## src/rtl/fsm_pkg.sv

```systemverilog
// Shared constants for the FSM processor: phase codes, opcodes and ALU-op encoding.
package fsm_pkg;

  localparam logic [2:0] PH_FETCH  = 3'b000;
  localparam logic [2:0] PH_DECODE = 3'b001;
  localparam logic [2:0] PH_EXEC   = 3'b010;
  localparam logic [2:0] PH_SHORT  = 3'b011;
  localparam logic [2:0] PH_WB     = 3'b100;

  localparam logic [3:0] OP_NOP  = 4'h0;
  localparam logic [3:0] OP_LDI  = 4'h1;
  localparam logic [3:0] OP_ADD  = 4'h2;
  localparam logic [3:0] OP_SUB  = 4'h3;
  localparam logic [3:0] OP_JMP  = 4'h4;
  localparam logic [3:0] OP_JZ   = 4'h5;
  localparam logic [3:0] OP_HALT = 4'h6;
  localparam logic [3:0] OP_AND  = 4'h7;

  typedef enum logic [1:0] {
    ALU_LDI = 2'b00,
    ALU_ADD = 2'b01,
    ALU_SUB = 2'b10,
    ALU_AND = 2'b11
  } alu_op_e;

endpackage

```

## src/rtl/fetch_decode_unit_if.sv

```systemverilog
// Bus between the fetch/decode unit, the phase controller, program ROM and datapath.
interface fetch_decode_unit_if #(
  parameter int ADDR_W  = 8,
  parameter int INSTR_W = 16
);
  logic [2:0]         state;
  logic [INSTR_W-1:0] rom_data;
  logic               flag_z;
  logic [ADDR_W-1:0]  rom_addr;
  logic               short_op;
  logic               instr_valid;
  logic               alu_en;
  logic               wb_en;
  logic [1:0]         alu_op;
  logic [ADDR_W-1:0]  imm;
  logic               halted;
  logic               illegal;
  logic [15:0]        retired;

  modport master (
    output state, rom_data, flag_z,
    input  rom_addr, short_op, instr_valid, alu_en, wb_en, alu_op, imm,
           halted, illegal, retired
  );

  modport slave (
    input  state, rom_data, flag_z,
    output rom_addr, short_op, instr_valid, alu_en, wb_en, alu_op, imm,
           halted, illegal, retired
  );
endinterface

```

## src/rtl/op_classify.sv

```systemverilog
// Combinational opcode classifier. Illegal opcodes take the short path, so is_short covers them.
module op_classify
  import fsm_pkg::*;
(
  input  logic [3:0] opcode,
  output logic       is_short,
  output logic       is_illegal,
  output logic [1:0] alu_op
);

  always_comb begin
    is_short   = 1'b0;
    is_illegal = 1'b0;
    alu_op     = ALU_LDI;
    case (opcode)
      OP_NOP, OP_JMP, OP_JZ, OP_HALT: is_short = 1'b1;
      OP_LDI: alu_op = ALU_LDI;
      OP_ADD: alu_op = ALU_ADD;
      OP_SUB: alu_op = ALU_SUB;
      OP_AND: alu_op = ALU_AND;
      default: begin
        is_short   = 1'b1;
        is_illegal = 1'b1;
      end
    endcase
  end

endmodule

```

## src/rtl/fetch_decode_unit.sv

```systemverilog
// Fetch/decode unit: owns PC, IR and retirement counter; acts on the controller's phase code.
module fetch_decode_unit
  import fsm_pkg::*;
#(
  parameter int                ADDR_W   = 8,
  parameter int                INSTR_W  = 16,
  parameter logic [ADDR_W-1:0] RESET_PC = '0
) (
  input logic                clk,
  input logic                rst,
  fetch_decode_unit_if.slave bus
);

  logic [ADDR_W-1:0]  pc_reg;
  logic [INSTR_W-1:0] ir_reg;
  logic [1:0]         alu_op_reg;
  logic               aligned_reg;
  logic               halted_reg;
  logic               illegal_reg;
  logic [15:0]        retired_reg;

  logic               rom_is_short, rom_is_illegal;
  logic [1:0]         rom_alu_op;
  logic               ir_is_short, ir_is_illegal;
  logic [1:0]         ir_alu_op;

  logic [ADDR_W-1:0]  pc_inc_next;
  logic [ADDR_W-1:0]  target;
  logic [15:0]        retired_next;
  logic               fetch_ok, run, ir_long;
  logic               unused_bits;

  op_classify u_rom_class (
    .opcode     (bus.rom_data[INSTR_W-1 -: 4]),
    .is_short   (rom_is_short),
    .is_illegal (rom_is_illegal),
    .alu_op     (rom_alu_op)
  );

  op_classify u_ir_class (
    .opcode     (ir_reg[INSTR_W-1 -: 4]),
    .is_short   (ir_is_short),
    .is_illegal (ir_is_illegal),
    .alu_op     (ir_alu_op)
  );

  assign unused_bits  = ^{rom_is_illegal, rom_alu_op, ir_reg[INSTR_W-5:ADDR_W]};

  assign pc_inc_next  = pc_reg + ADDR_W'(1);
  assign target       = ir_reg[ADDR_W-1:0];
  assign retired_next = (retired_reg == 16'hFFFF) ? retired_reg : retired_reg + 16'd1;
  assign ir_long      = !ir_is_short;

  // A FETCH is honoured even before alignment; every other phase needs aligned_reg.
  assign fetch_ok = !rst && !halted_reg && (bus.state == PH_FETCH);
  assign run      = !rst && !halted_reg && aligned_reg;

  assign bus.instr_valid = fetch_ok;
  assign bus.short_op    = fetch_ok && rom_is_short;
  assign bus.alu_en      = run && (bus.state == PH_EXEC) && ir_long;
  assign bus.wb_en       = run && (bus.state == PH_WB) && ir_long;
  assign bus.rom_addr    = pc_reg;
  assign bus.imm         = ir_reg[ADDR_W-1:0];
  assign bus.alu_op      = alu_op_reg;
  assign bus.halted      = halted_reg;
  assign bus.illegal     = illegal_reg;
  assign bus.retired     = retired_reg;

  always_ff @(posedge clk) begin
    if (rst) begin
      pc_reg      <= RESET_PC;
      ir_reg      <= '0;
      alu_op_reg  <= ALU_LDI;
      aligned_reg <= 1'b0;
      halted_reg  <= 1'b0;
      illegal_reg <= 1'b0;
      retired_reg <= '0;
    end else if (!halted_reg) begin
      case (bus.state)
        PH_FETCH: begin
          aligned_reg <= 1'b1;
          ir_reg      <= bus.rom_data;
        end
        PH_DECODE: begin
          if (aligned_reg && ir_long) alu_op_reg <= ir_alu_op;
        end
        PH_WB: begin
          if (aligned_reg && ir_long) begin
            pc_reg      <= pc_inc_next;
            retired_reg <= retired_next;
          end
        end
        // Short path: mismatched (long) opcodes here leave all state untouched.
        PH_SHORT: begin
          if (aligned_reg && ir_is_short) begin
            retired_reg <= retired_next;
            case (ir_reg[INSTR_W-1 -: 4])
              OP_JMP:  pc_reg     <= target;
              OP_JZ:   pc_reg     <= bus.flag_z ? target : pc_inc_next;
              OP_HALT: halted_reg <= 1'b1;
              default: begin
                pc_reg <= pc_inc_next;
                if (ir_is_illegal) illegal_reg <= 1'b1;
              end
            endcase
          end
        end
        default: ;
      endcase
    end
  end

endmodule

```

## src/flat_wrapper.sv

```systemverilog
// flat-port wrapper written by rule: the top's interface ports become plain ports
module fetch_decode_unit_flat import fsm_pkg::*;
#(
  parameter int                ADDR_W   = 8,
  parameter int                INSTR_W  = 16,
  parameter logic [ADDR_W-1:0] RESET_PC = '0
)
  (clk, rst, bus_state, bus_rom_data, bus_flag_z, bus_rom_addr, bus_short_op, bus_instr_valid, bus_alu_en, bus_wb_en, bus_alu_op, bus_imm, bus_halted, bus_illegal, bus_retired);
  fetch_decode_unit_if #(.ADDR_W(ADDR_W), .INSTR_W(INSTR_W)) bus_i ();
  input logic clk;
  input logic rst;
  input wire logic [$bits(bus_i.state)-1:0] bus_state;
  input wire logic [$bits(bus_i.rom_data)-1:0] bus_rom_data;
  input wire logic [$bits(bus_i.flag_z)-1:0] bus_flag_z;
  output wire logic [$bits(bus_i.rom_addr)-1:0] bus_rom_addr;
  output wire logic [$bits(bus_i.short_op)-1:0] bus_short_op;
  output wire logic [$bits(bus_i.instr_valid)-1:0] bus_instr_valid;
  output wire logic [$bits(bus_i.alu_en)-1:0] bus_alu_en;
  output wire logic [$bits(bus_i.wb_en)-1:0] bus_wb_en;
  output wire logic [$bits(bus_i.alu_op)-1:0] bus_alu_op;
  output wire logic [$bits(bus_i.imm)-1:0] bus_imm;
  output wire logic [$bits(bus_i.halted)-1:0] bus_halted;
  output wire logic [$bits(bus_i.illegal)-1:0] bus_illegal;
  output wire logic [$bits(bus_i.retired)-1:0] bus_retired;
  assign bus_i.state = bus_state;
  assign bus_i.rom_data = bus_rom_data;
  assign bus_i.flag_z = bus_flag_z;
  assign bus_rom_addr = bus_i.rom_addr;
  assign bus_short_op = bus_i.short_op;
  assign bus_instr_valid = bus_i.instr_valid;
  assign bus_alu_en = bus_i.alu_en;
  assign bus_wb_en = bus_i.wb_en;
  assign bus_alu_op = bus_i.alu_op;
  assign bus_imm = bus_i.imm;
  assign bus_halted = bus_i.halted;
  assign bus_illegal = bus_i.illegal;
  assign bus_retired = bus_i.retired;
  fetch_decode_unit #(.ADDR_W(ADDR_W), .INSTR_W(INSTR_W), .RESET_PC(RESET_PC)) u_core (.clk(clk), .rst(rst), .bus(bus_i));
endmodule
```

## config.mk

```make
export PLATFORM = asap7
export DESIGN_NAME = fetch_decode_unit_flat
export DESIGN_NICKNAME = d
export VERILOG_FILES = /design/src/rtl/fsm_pkg.sv /design/src/rtl/fetch_decode_unit_if.sv /design/src/rtl/op_classify.sv /design/src/rtl/fetch_decode_unit.sv /design/src/flat_wrapper.sv
export SDC_FILE = /design/constraint.sdc
export NUM_CORES = 1
export LEC_CHECK = 0
export ABC_CLOCK_PERIOD_IN_PS = 295
export BUFFER_PORTS_ARGS = -buffer_cell BUFx2_ASAP7_75t_R
export CORE_MARGIN = 1.2
export CORE_UTILIZATION = 59
export CORNER = BC
export DETAILED_ROUTE_END_ITERATION = 12
export GPL_TIMING_DRIVEN = 0
export PLACE_DENSITY = 0.87
export SLEW_MARGIN = 20
export SYNTH_ARGS = -nofsm -noshare
export SYNTH_HDL_FRONTEND = slang
export SYNTH_SLANG_ARGS = --single-unit
```

## constraint.sdc

```tcl
# times in ps, capacitances in fF
create_clock -name clk -period 295 [get_ports clk]
set_input_delay 44.25 -clock clk [delete_from_list [all_inputs] [get_ports clk]]
set_output_delay 44.25 -clock clk [all_outputs]
set_load 2 [all_outputs]
```

==> flow_summary.toml, run 1 <==
[detailed_routing]
drtAntennaViolNets = 0
dr_total_vias = 2602
wl_m2_um = 230
wl_m3_um = 297
drt_iter0_drc = 28
drc_errors = 0
totalWireLength_um = 624
vias_per_cell = 6.62
wire_per_inst_um = 1.59
wl_m4_um = 72
dr.pass1.iters = 5

[sta]
hold_viol = 0
finalSetupViolations = 0
rsz0062_at_grt = "false"
clock_skew_ps = 3.78
setup_tns_ps = 0
fin_crit_sh_pct = 84.1
final.min_clock_period_ps = 248
maxSlewHeadroom_pct = 82.1
worst_slew_pin_slew_ps = 57.3
fin_ws_ps = 46.8
fmaxAchievable_mhz = 4030
drv_slew = 0

[final_layout]
area_growth_pct = 19.1
largest_reg_flops = 16
final_cell_mix = "BUFx2, INVx1, DFFHQNx1"
drive_above_1_share_pct = 44.8
fin_cells = 393
final_common_cell = "BUFx2"
finish.net_count = 360
diodes = 0

[synth]
yosys_warnings = 1
synth_seq_area_share_pct = 36.3
synth_top_area_cell = "DFFHQNx1"
yosysTopAreaCellShare_pct = 36.3
synthCells = 275
synth-seq-cells = 41
synth_cell_types = 27
synth_area_per_cell_um2 = 0.120
ys.flop_type = "DFFHQNx1"
netlist_area_um2 = 32.9
syn_nets = 297
synthTopCellsByArea = "DFFHQNx1, OA211x2, INVx1, NAND2x1, OA21x2"
async_reset_ff_share_pct = 0

[setup_path]
r2r_cells = 6
cp-end-kind = "output pin"
critPathRequiredTime_ps = 251
path_class = "reg -> out"
cp_max_fo = 7
arrival_ps = 204
worstSetupStartpointType = "register"

[clocking]
numClockSinks = 41
cts_tree = "built"
numCtsBuffers = 5
ctsLongestPathBuffers = 2
clock_latency_ps = 40
postCtsSetupBuffers = 0
cts_hold_buf = 0
path_clk_slew_ps = 29
h-tree-depth = 2
cts_resized = 0
cts_root_buf = "BUFx2"

[floorplanning]
dieArea_um2 = 97.4
initial_core_util_pct = 61.0
core_um2 = 53.9
ioPinCount = 62
num_rows = 27
fp.dieW_um = 9.87
die_h_um = 9.87

[power]
power_density_mw_per_mm2 = 9350
vdd_drop_max_uv = 2760
p_leak_nw = 25.5

[placement]
hpwlAfterDp_um = 488
place.gp.congestion = 0.545
pre_cts_slack_ps = 75.1
portBuffers = 56
dpl.cell_count = 385

[grt]
grt_max_degree = 13
grt_pass1_vias = 2472
grt_pass1_wl_mm = 1.04
gr-usage-all-layers_pct = 7.97
grt.overflow.total = 0

[run]
max_cap_violations = 0

[status]
status = "finished clean"

[worst_hold_path]
hold_path_class = "in -> reg"
hold_path_depth = 2
## power breakdown
group          internal [W]  total [W]  switching, W
Combinational     0.0000208  0.0000421     0.0000213
Clock             0.0000373   0.000107     0.0000694
Sequential         0.000213   0.000218    0.00000461
## path summary, 6_finish.rpt
| kind | end | from | slack [ps] |
|---|---|---|---|
| min | u_core.ir_reg[1] | bus_rom_data[1] | 21 |
| min reg2reg | u_core.bus.illegal | u_core.bus.illegal | 38 |
| max | bus_alu_en | u_core.ir_reg[15] | 47 |
| max reg2reg | u_core.bus.rom_addr[7] | u_core.ir_reg[15] | 77 |
## metrics by stage
stage	utilization [%]	hold WS [ps]	cell area, µm²	total power, W
after floorplan	-	35.3	32.9	0.000256
after global placement	71.5	36.2	38.6	0.000268
after detailed placement	71.5	36.6	38.6	0.000268
after CTS	72.7	21.5	39.2	0.000367
after global routing	72.7	20.2	39.2	0.000375
final	72.7	21.4	39.2	0.000367
## final cells by class
cell class / instances / area, µm²
clock buffer: 7 / 0.554
sequential: 41 / 12.0
tap: 54 / 1.57
multi-input combinational: 165 / 17.2
buffer: 20 / 1.60
fill: 305 / 14.7
inverter: 49 / 2.14
timing repair buffer: 56 / 4.08
clock inverter: 1 / 0.0729
## cells by family after synthesis
kind of cell / Yosys count / synth area share (%)
simple gates: 85 / 24.1
fa+ha+maj: 1 / 0.399
xor+xnor: 8 / 3.90
flops: 41 / 36.3
buf+inv: 69 / 11.4
compound gates: 71 / 23.8
## critical path, stage by stage (launching register included)
cell and delay [ps]:
DFFHQNx1 57, AND2x2 21, AO22x2 22, AND2x2 19, AND5x1 29, BUFx2 16
## metal layers
| layer | vias up | part of all wire (%) | global-route usage (%) |
|---|---|---|---|
| M1 | 1043 | - | - |
| M2 | 1342 | 37 | 16.8 |
| M3 | 187 | 48 | 16.0 |
| M4 | 30 | 12 | 3.17 |
| M5 | 0 | 4.0 | 2.73 |
| M6 | 0 | 0 | 0 |
| M7 | - | 0 | 0 |
## cells in the mapped netlist (5+ instances only)
cell type and count:
NOR2x1 13, OR3x1 12, XNOR2x2 7, OAI21x1 8, INVx1 49, AND2x2 14, OA211x2 23, AOI21x1 5
OA21x2 16, BUFx2 18, NAND2x1 20, DFFHQNx1 41, AO21x1 12, OR4x1 9
(Power assumes the default switching activity.)
==> run 2, diff against run 1 <==
--- a/config.mk
+++ b/config.mk
@@ -5,14 +5,15 @@
 export SDC_FILE = /design/constraint.sdc
 export NUM_CORES = 1
 export LEC_CHECK = 0
-export ABC_CLOCK_PERIOD_IN_PS = 295
+export ABC_AREA = 1
+export ABC_CLOCK_PERIOD_IN_PS = 254
 export BUFFER_PORTS_ARGS = -buffer_cell BUFx2_ASAP7_75t_R
 export CORE_MARGIN = 1.2
-export CORE_UTILIZATION = 59
+export CORE_UTILIZATION = 56
 export CORNER = BC
 export DETAILED_ROUTE_END_ITERATION = 12
 export GPL_TIMING_DRIVEN = 0
-export PLACE_DENSITY = 0.87
+export PLACE_DENSITY = 0.82
 export SLEW_MARGIN = 20
 export SYNTH_ARGS = -nofsm -noshare
 export SYNTH_HDL_FRONTEND = slang
==> constraint.sdc (replaced) <==
# times in ps, capacitances in fF
create_clock -name clk -period 254 [get_ports clk]
set_input_delay 38.1 -clock clk [delete_from_list [all_inputs] [get_ports clk]]
set_output_delay 38.1 -clock clk [all_outputs]
set_load 2 [all_outputs]
==> flow_summary.toml, run 2 <==
[placement]
hpwlAfterDp_um = 584
portBuffers = 56
place.gp.congestion = 0.568
dpl.cell_count = 451

[power]
p_leak_nw = 30.7
vdd_drop_max_uv = 2470
p_total_w = 0.000490
power_density_mw_per_mm2 = 10500

[synth]
syn_nets = 357
synthTopCellsByCount = "NAND2x1, INVx1, DFFHQNx1"
synthTopCellsByArea = "DFFHQNx1, NAND2x1, NOR2x1, AOI21x1, OA21x2"
yosys_warnings = 1
yosysMostFrequentCell = "NAND2x1"
async_reset_ff_share_pct = 0
synth-seq-cells = 41
synth_cell_types = 32
synth_seq_area_share_pct = 29.7
synth_area_per_cell_um2 = 0.120
ys.flop_type = "DFFHQNx1"
synth_top_area_cell = "DFFHQNx1"
synthCells = 335
netlist_area_um2 = 40.2
yosysTopAreaCellShare_pct = 29.7

[setup_path]
cp.depth = 8
ff2ff_setup_slack_ps = 38
cp-end-kind = "output pin"
cpMaxStageDelayCell = "DFFHQNx1"
r2r_end = "u_core.bus.retired[9]"
crit_family = "simple AND/OR/NAND/NOR gates"
path_class = "reg -> out"
critPathRequiredTime_ps = 216
timing.rr.start = "u_core.bus.retired[0]"
crit_path_start = "u_core.ir_reg[12]"
r2r_cells = 9
crit_buf_inv = 2
arrival_ps = 207
crit_path_end = "bus_alu_en"
worstPathCellList = "BUFx6f, AND2x4, NOR2x2, NOR2x2, NOR2x1, AND3x1, AND3x1, BUFx2"
worstSetupStartpointType = "register"
cp_max_fo = 7
slowest_delay_ps = 41

[detailed_routing]
wire_per_inst_um = 1.56
wl_m2_um = 294
drc_errors = 0
totalWireLength_um = 714
dr_total_vias = 2814
wl_m4_um = 53
wl_m3_um = 332
drtAntennaViolNets = 0
drt_iter0_drc = 93
vias_per_cell = 6.13
dr.pass1.iters = 2

[final_layout]
diodes = 0
largest_reg_flops = 16
finish.net_count = 420
final_common_cell = "BUFx2"
final_cell_mix = "BUFx2, NAND2x1, INVx1"
post-route-util_pct = 68.7
fin_cells = 459
drive_above_1_share_pct = 40.6
area_growth_pct = 16.6

[clocking]
ctsLongestPathBuffers = 2
cts_tree = "built"
numCtsBuffers = 5
postCtsSetupBuffers = 0
clock_latency_ps = 41
h-tree-depth = 2
numClockSinks = 41
cts_root_buf = "BUFx2"
path_clk_slew_ps = 29

[floorplanning]
ioPinCount = 62
fp.dieW_um = 10.9
num_rows = 30
core_um2 = 68.2
die_h_um = 10.9
initial_core_util_pct = 59.0
dieArea_um2 = 118

[grt]
grt.overflow.total = 0
gr-usage-all-layers_pct = 7.67
grt_max_degree = 13
grt_pass1_wl_mm = 1.23
grt_pass1_vias = 2714

[sta]
clock_skew_ps = 4.72
hold_viol = 0
final.min_clock_period_ps = 245
fin_crit_sh_pct = 96.3
rsz0062_at_grt = "false"
worst_slew_pin_slew_ps = 49.8
drv_slew = 0
finalSetupViolations = 0
whs_ps = 2.98
maxSlewHeadroom_pct = 84.4
fmaxAchievable_mhz = 4090
setup_tns_ps = 0

[status]
status = "finished clean"

[worst_hold_path]
min_from = "rst"
hold_path_class = "in -> reg"

[run]
max_cap_violations = 0
[run 2: through the flow]
stage          cell area [µm²]  worst slack (ps)
2_1_floorplan             40.2              54.5
3_3_place_gp              46.1              41.1
3_5_place_dp              46.1              39.2
4_1_cts                   46.9              7.01
5_1_grt                   46.9             0.529
6_report                  46.9              9.38
[run 2: metal layers]
metal	part of all wire, %	global-route usage (%)	vias up
M1	-	-	1164
M2	41	17.3	1476
M3	46	14.8	133
M4	7.4	2.53	41
M5	4.8	2.68	0
M6	0	0	0
M7	0	0	-
[run 2: kinds of logic after synthesis]
kind of cell              Yosys count  share of synthesized area, %
AOI/OAI and AO/OA                  79                          21.5
DFF                                41                          29.7
and+or+nand+nor                   131                          32.4
xor gates and xnor gates           14                          5.58
buffers and inverters              70                          10.8
[run 2: worst reg2reg max path: stages (launching register included)]
cell and delay [ps]:
DFFHQNx1 52, NOR2x1 23, NAND2x2 26, NOR3x2 17, NAND2x1 17, NAND2x2 9, NOR2x2 20, BUFx12f 21
NAND2x1 9, AOI21x1 8
[run 2: power by group]
group	internal, W	total [W]	switching, W	leakage, nW
combinational	0.0000356	0.0000813	0.0000457	23.3
sequential	0.000249	0.000254	0.00000496	6.78
clock	0.0000722	0.000155	0.0000832	0.620
total	0.000357	0.000490	0.000134	30.7
[run 2: worst min path at each step]
stage                                  end  slack [ps]  cells past startpoint
floorplan           u_core.bus.retired[15]          38                      1
global placement    u_core.bus.retired[15]          39                      1
detailed placement  u_core.bus.retired[15]          39                      1
CTS                 u_core.bus.rom_addr[2]           3                      2
global route        u_core.bus.rom_addr[5]           1                      2
finish              u_core.bus.rom_addr[3]           3                      2
[run 2: layout make-up]
class                   count  area [µm²]
multi-input cells         224        23.9
clock buffers               8       0.831
plain buffers              19        1.97
inverters                  51        2.38
repair buffers             56        4.08
fillers                   397        21.3
well taps                  60        1.75
flip-flops and latches     41        12.0
[run 2: repair_timing]
action                                 in CTS  in global routing
setup endpoints to repair                   0                  1
endpoints found under the hold margin       0                  0
gates resized for setup                     0                  1
hold buffers                                0                  0
==> run 3, diff against run 2 <==
--- a/config.mk
+++ b/config.mk
@@ -7,7 +7,7 @@
 export LEC_CHECK = 0
 export ABC_AREA = 1
 export ABC_CLOCK_PERIOD_IN_PS = 254
-export BUFFER_PORTS_ARGS = -buffer_cell BUFx2_ASAP7_75t_R
+export BUFFER_PORTS_ARGS = -buffer_cell BUFx4_ASAP7_75t_R
 export CORE_MARGIN = 1.2
 export CORE_UTILIZATION = 56
 export CORNER = BC
==> flow_summary.toml, run 3 (synthesis results as in run 2) <==
[status]
status = "finished clean"

[setup_path]
ff2ff_setup_slack_ps = 36
cp_max_fo = 4
crit_path_start = "u_core.ir_reg[15]"
arrival_ps = 208
r2r_end = "u_core.bus.retired[7]"
timing.rr.start = "u_core.ir_reg[12]"
cp-end-kind = "output pin"
critPathRequiredTime_ps = 216
path_class = "reg -> out"
worstSetupStartpointType = "register"
r2r_cells = 12

[power]
vdd_drop_max_uv = 2550
power_frac_comb_pct = 19.6
swShare_pct = 28.1
clkPwrFrac_pct = 25.9
p_int_w = 0.000335
p_leak_nw = 33.4
p_seq_share_pct = 54.5
switchingPower_w = 0.000131
power_density_mw_per_mm2 = 9510

[floorplanning]
ioPinCount = 62
num_rows = 30
dieArea_um2 = 118
core_um2 = 68.2
die_h_um = 10.9
fp.dieW_um = 10.9
initial_core_util_pct = 59.0

[sta]
hold_viol = 0
worst_slew_pin_slew_ps = 48.8
fmaxAchievable_mhz = 4060
finalSetupViolations = 0
fin_ws_ps = 7.87
fin_crit_sh_pct = 96.9
setup_tns_ps = 0
maxSlewHeadroom_pct = 84.7
final.min_clock_period_ps = 246
drv_slew = 0
clock_skew_ps = 3.31
whs_ps = 3.40

[clocking]
path_clk_slew_ps = 27
numCtsBuffers = 5
numClockSinks = 41
clock_latency_ps = 40
h-tree-depth = 2
cts_root_buf = "BUFx2"
cts_tree = "built"
ctsLongestPathBuffers = 2

[placement]
place.gp.congestion = 0.566
pre_cts_slack_ps = 35.3
portBuffers = 56
hpwlAfterDp_um = 594

[detailed_routing]
dr_total_vias = 2873
dr.pass1.iters = 4
vias_per_cell = 6.15
drc_errors = 0
totalWireLength_um = 731
drtAntennaViolNets = 0
wire_per_inst_um = 1.57
drt_iter0_drc = 50

[grt]
grt_max_degree = 12
grt_pass1_vias = 2743
grt.overflow.total = 0
gr-usage-all-layers_pct = 7.61
grt_pass1_wl_mm = 1.21

[final_layout]
largest_reg_flops = 16
finish.net_count = 428
diodes = 0
post-route-util_pct = 71.8
fillers = 398
final_common_cell = "BUFx4"
final_cell_mix = "BUFx4, NAND2x1, INVx1"
area_growth_pct = 21.8
drive_above_1_share_pct = 41.8

[worst_hold_path]
min_from = "rst"
hold_path_class = "in -> reg"
hold_path_depth = 2
holdPathEnd = "u_core.bus.retired[13]"

[run]
max_cap_violations = 0
## run 3: critical path, cell delays in order, from the launching register on
cell and delay, ps:
DFFHQNx2 55, INVx4 10, NOR3x1 14, NOR2x2 15, NOR2x1 13, AND3x1 23, AND3x1 19, BUFx4 18
## run 3: timing repair
item                                    4_1_cts  5_1_grt
endpoints found under the setup margin        0        2
resized for setup                             0        1
hold buffers                                  0        0
setup buffers                                 0        8
## run 3: final cells by class
type / count / area [µm²] / area share [%]
multi-input combinational: 224 / 23.9 / 48.8
buffer: 19 / 1.97 / 4.02
sequential: 41 / 12.0 / 24.4
tap: 60 / 1.75 / 3.57
inverter: 51 / 2.38 / 4.85
clock buffer: 8 / 0.583 / 1.19
timing repair buffer: 64 / 6.42 / 13.1
## run 3: metal layers
| metal | track usage, % | wire length [µm] | vias up |
|---|---|---|---|
| M7 | 0 | 0 | - |
| M6 | 0 | 0 | 0 |
| M5 | 2.68 | 31 | 0 |
| M4 | 2.66 | 54 | 42 |
| M3 | 15.1 | 355 | 144 |
| M2 | 16.5 | 290 | 1508 |
| M1 | - | - | 1179 |
## run 3: per-stage QoR
stage          area (µm²)  std cells  total power [W]
2_1_floorplan        40.2        335         0.000328
3_3_place_gp         47.7        451         0.000350
3_5_place_dp         47.7        451         0.000351
4_1_cts              48.3        459         0.000464
5_1_grt              49.0        467         0.000478
6_report             49.0        467         0.000466
## run 3: worst max-delay path by stage
stage               slack (ps)  cells past startpoint                     end
floorplan                   54                      9  u_core.bus.retired[11]
global placement            38                     10  u_core.bus.retired[11]
detailed placement          35                     10  u_core.bus.retired[11]
CTS                          4                      7              bus_alu_en
global route              -0.3                      7              bus_alu_en
finish                       8                      7              bus_alu_en
## run 3: power groups by stage
stage / Combinational (W) / Sequential (W) / Clock, W
after floorplan: 0.0000646 / 0.000263 / 0
after global placement: 0.0000870 / 0.000263 / 0
after detailed placement: 0.0000876 / 0.000263 / 0
after CTS: 0.0000878 / 0.000254 / 0.000123
after global routing: 0.0000948 / 0.000254 / 0.000129
final: 0.0000912 / 0.000254 / 0.000121
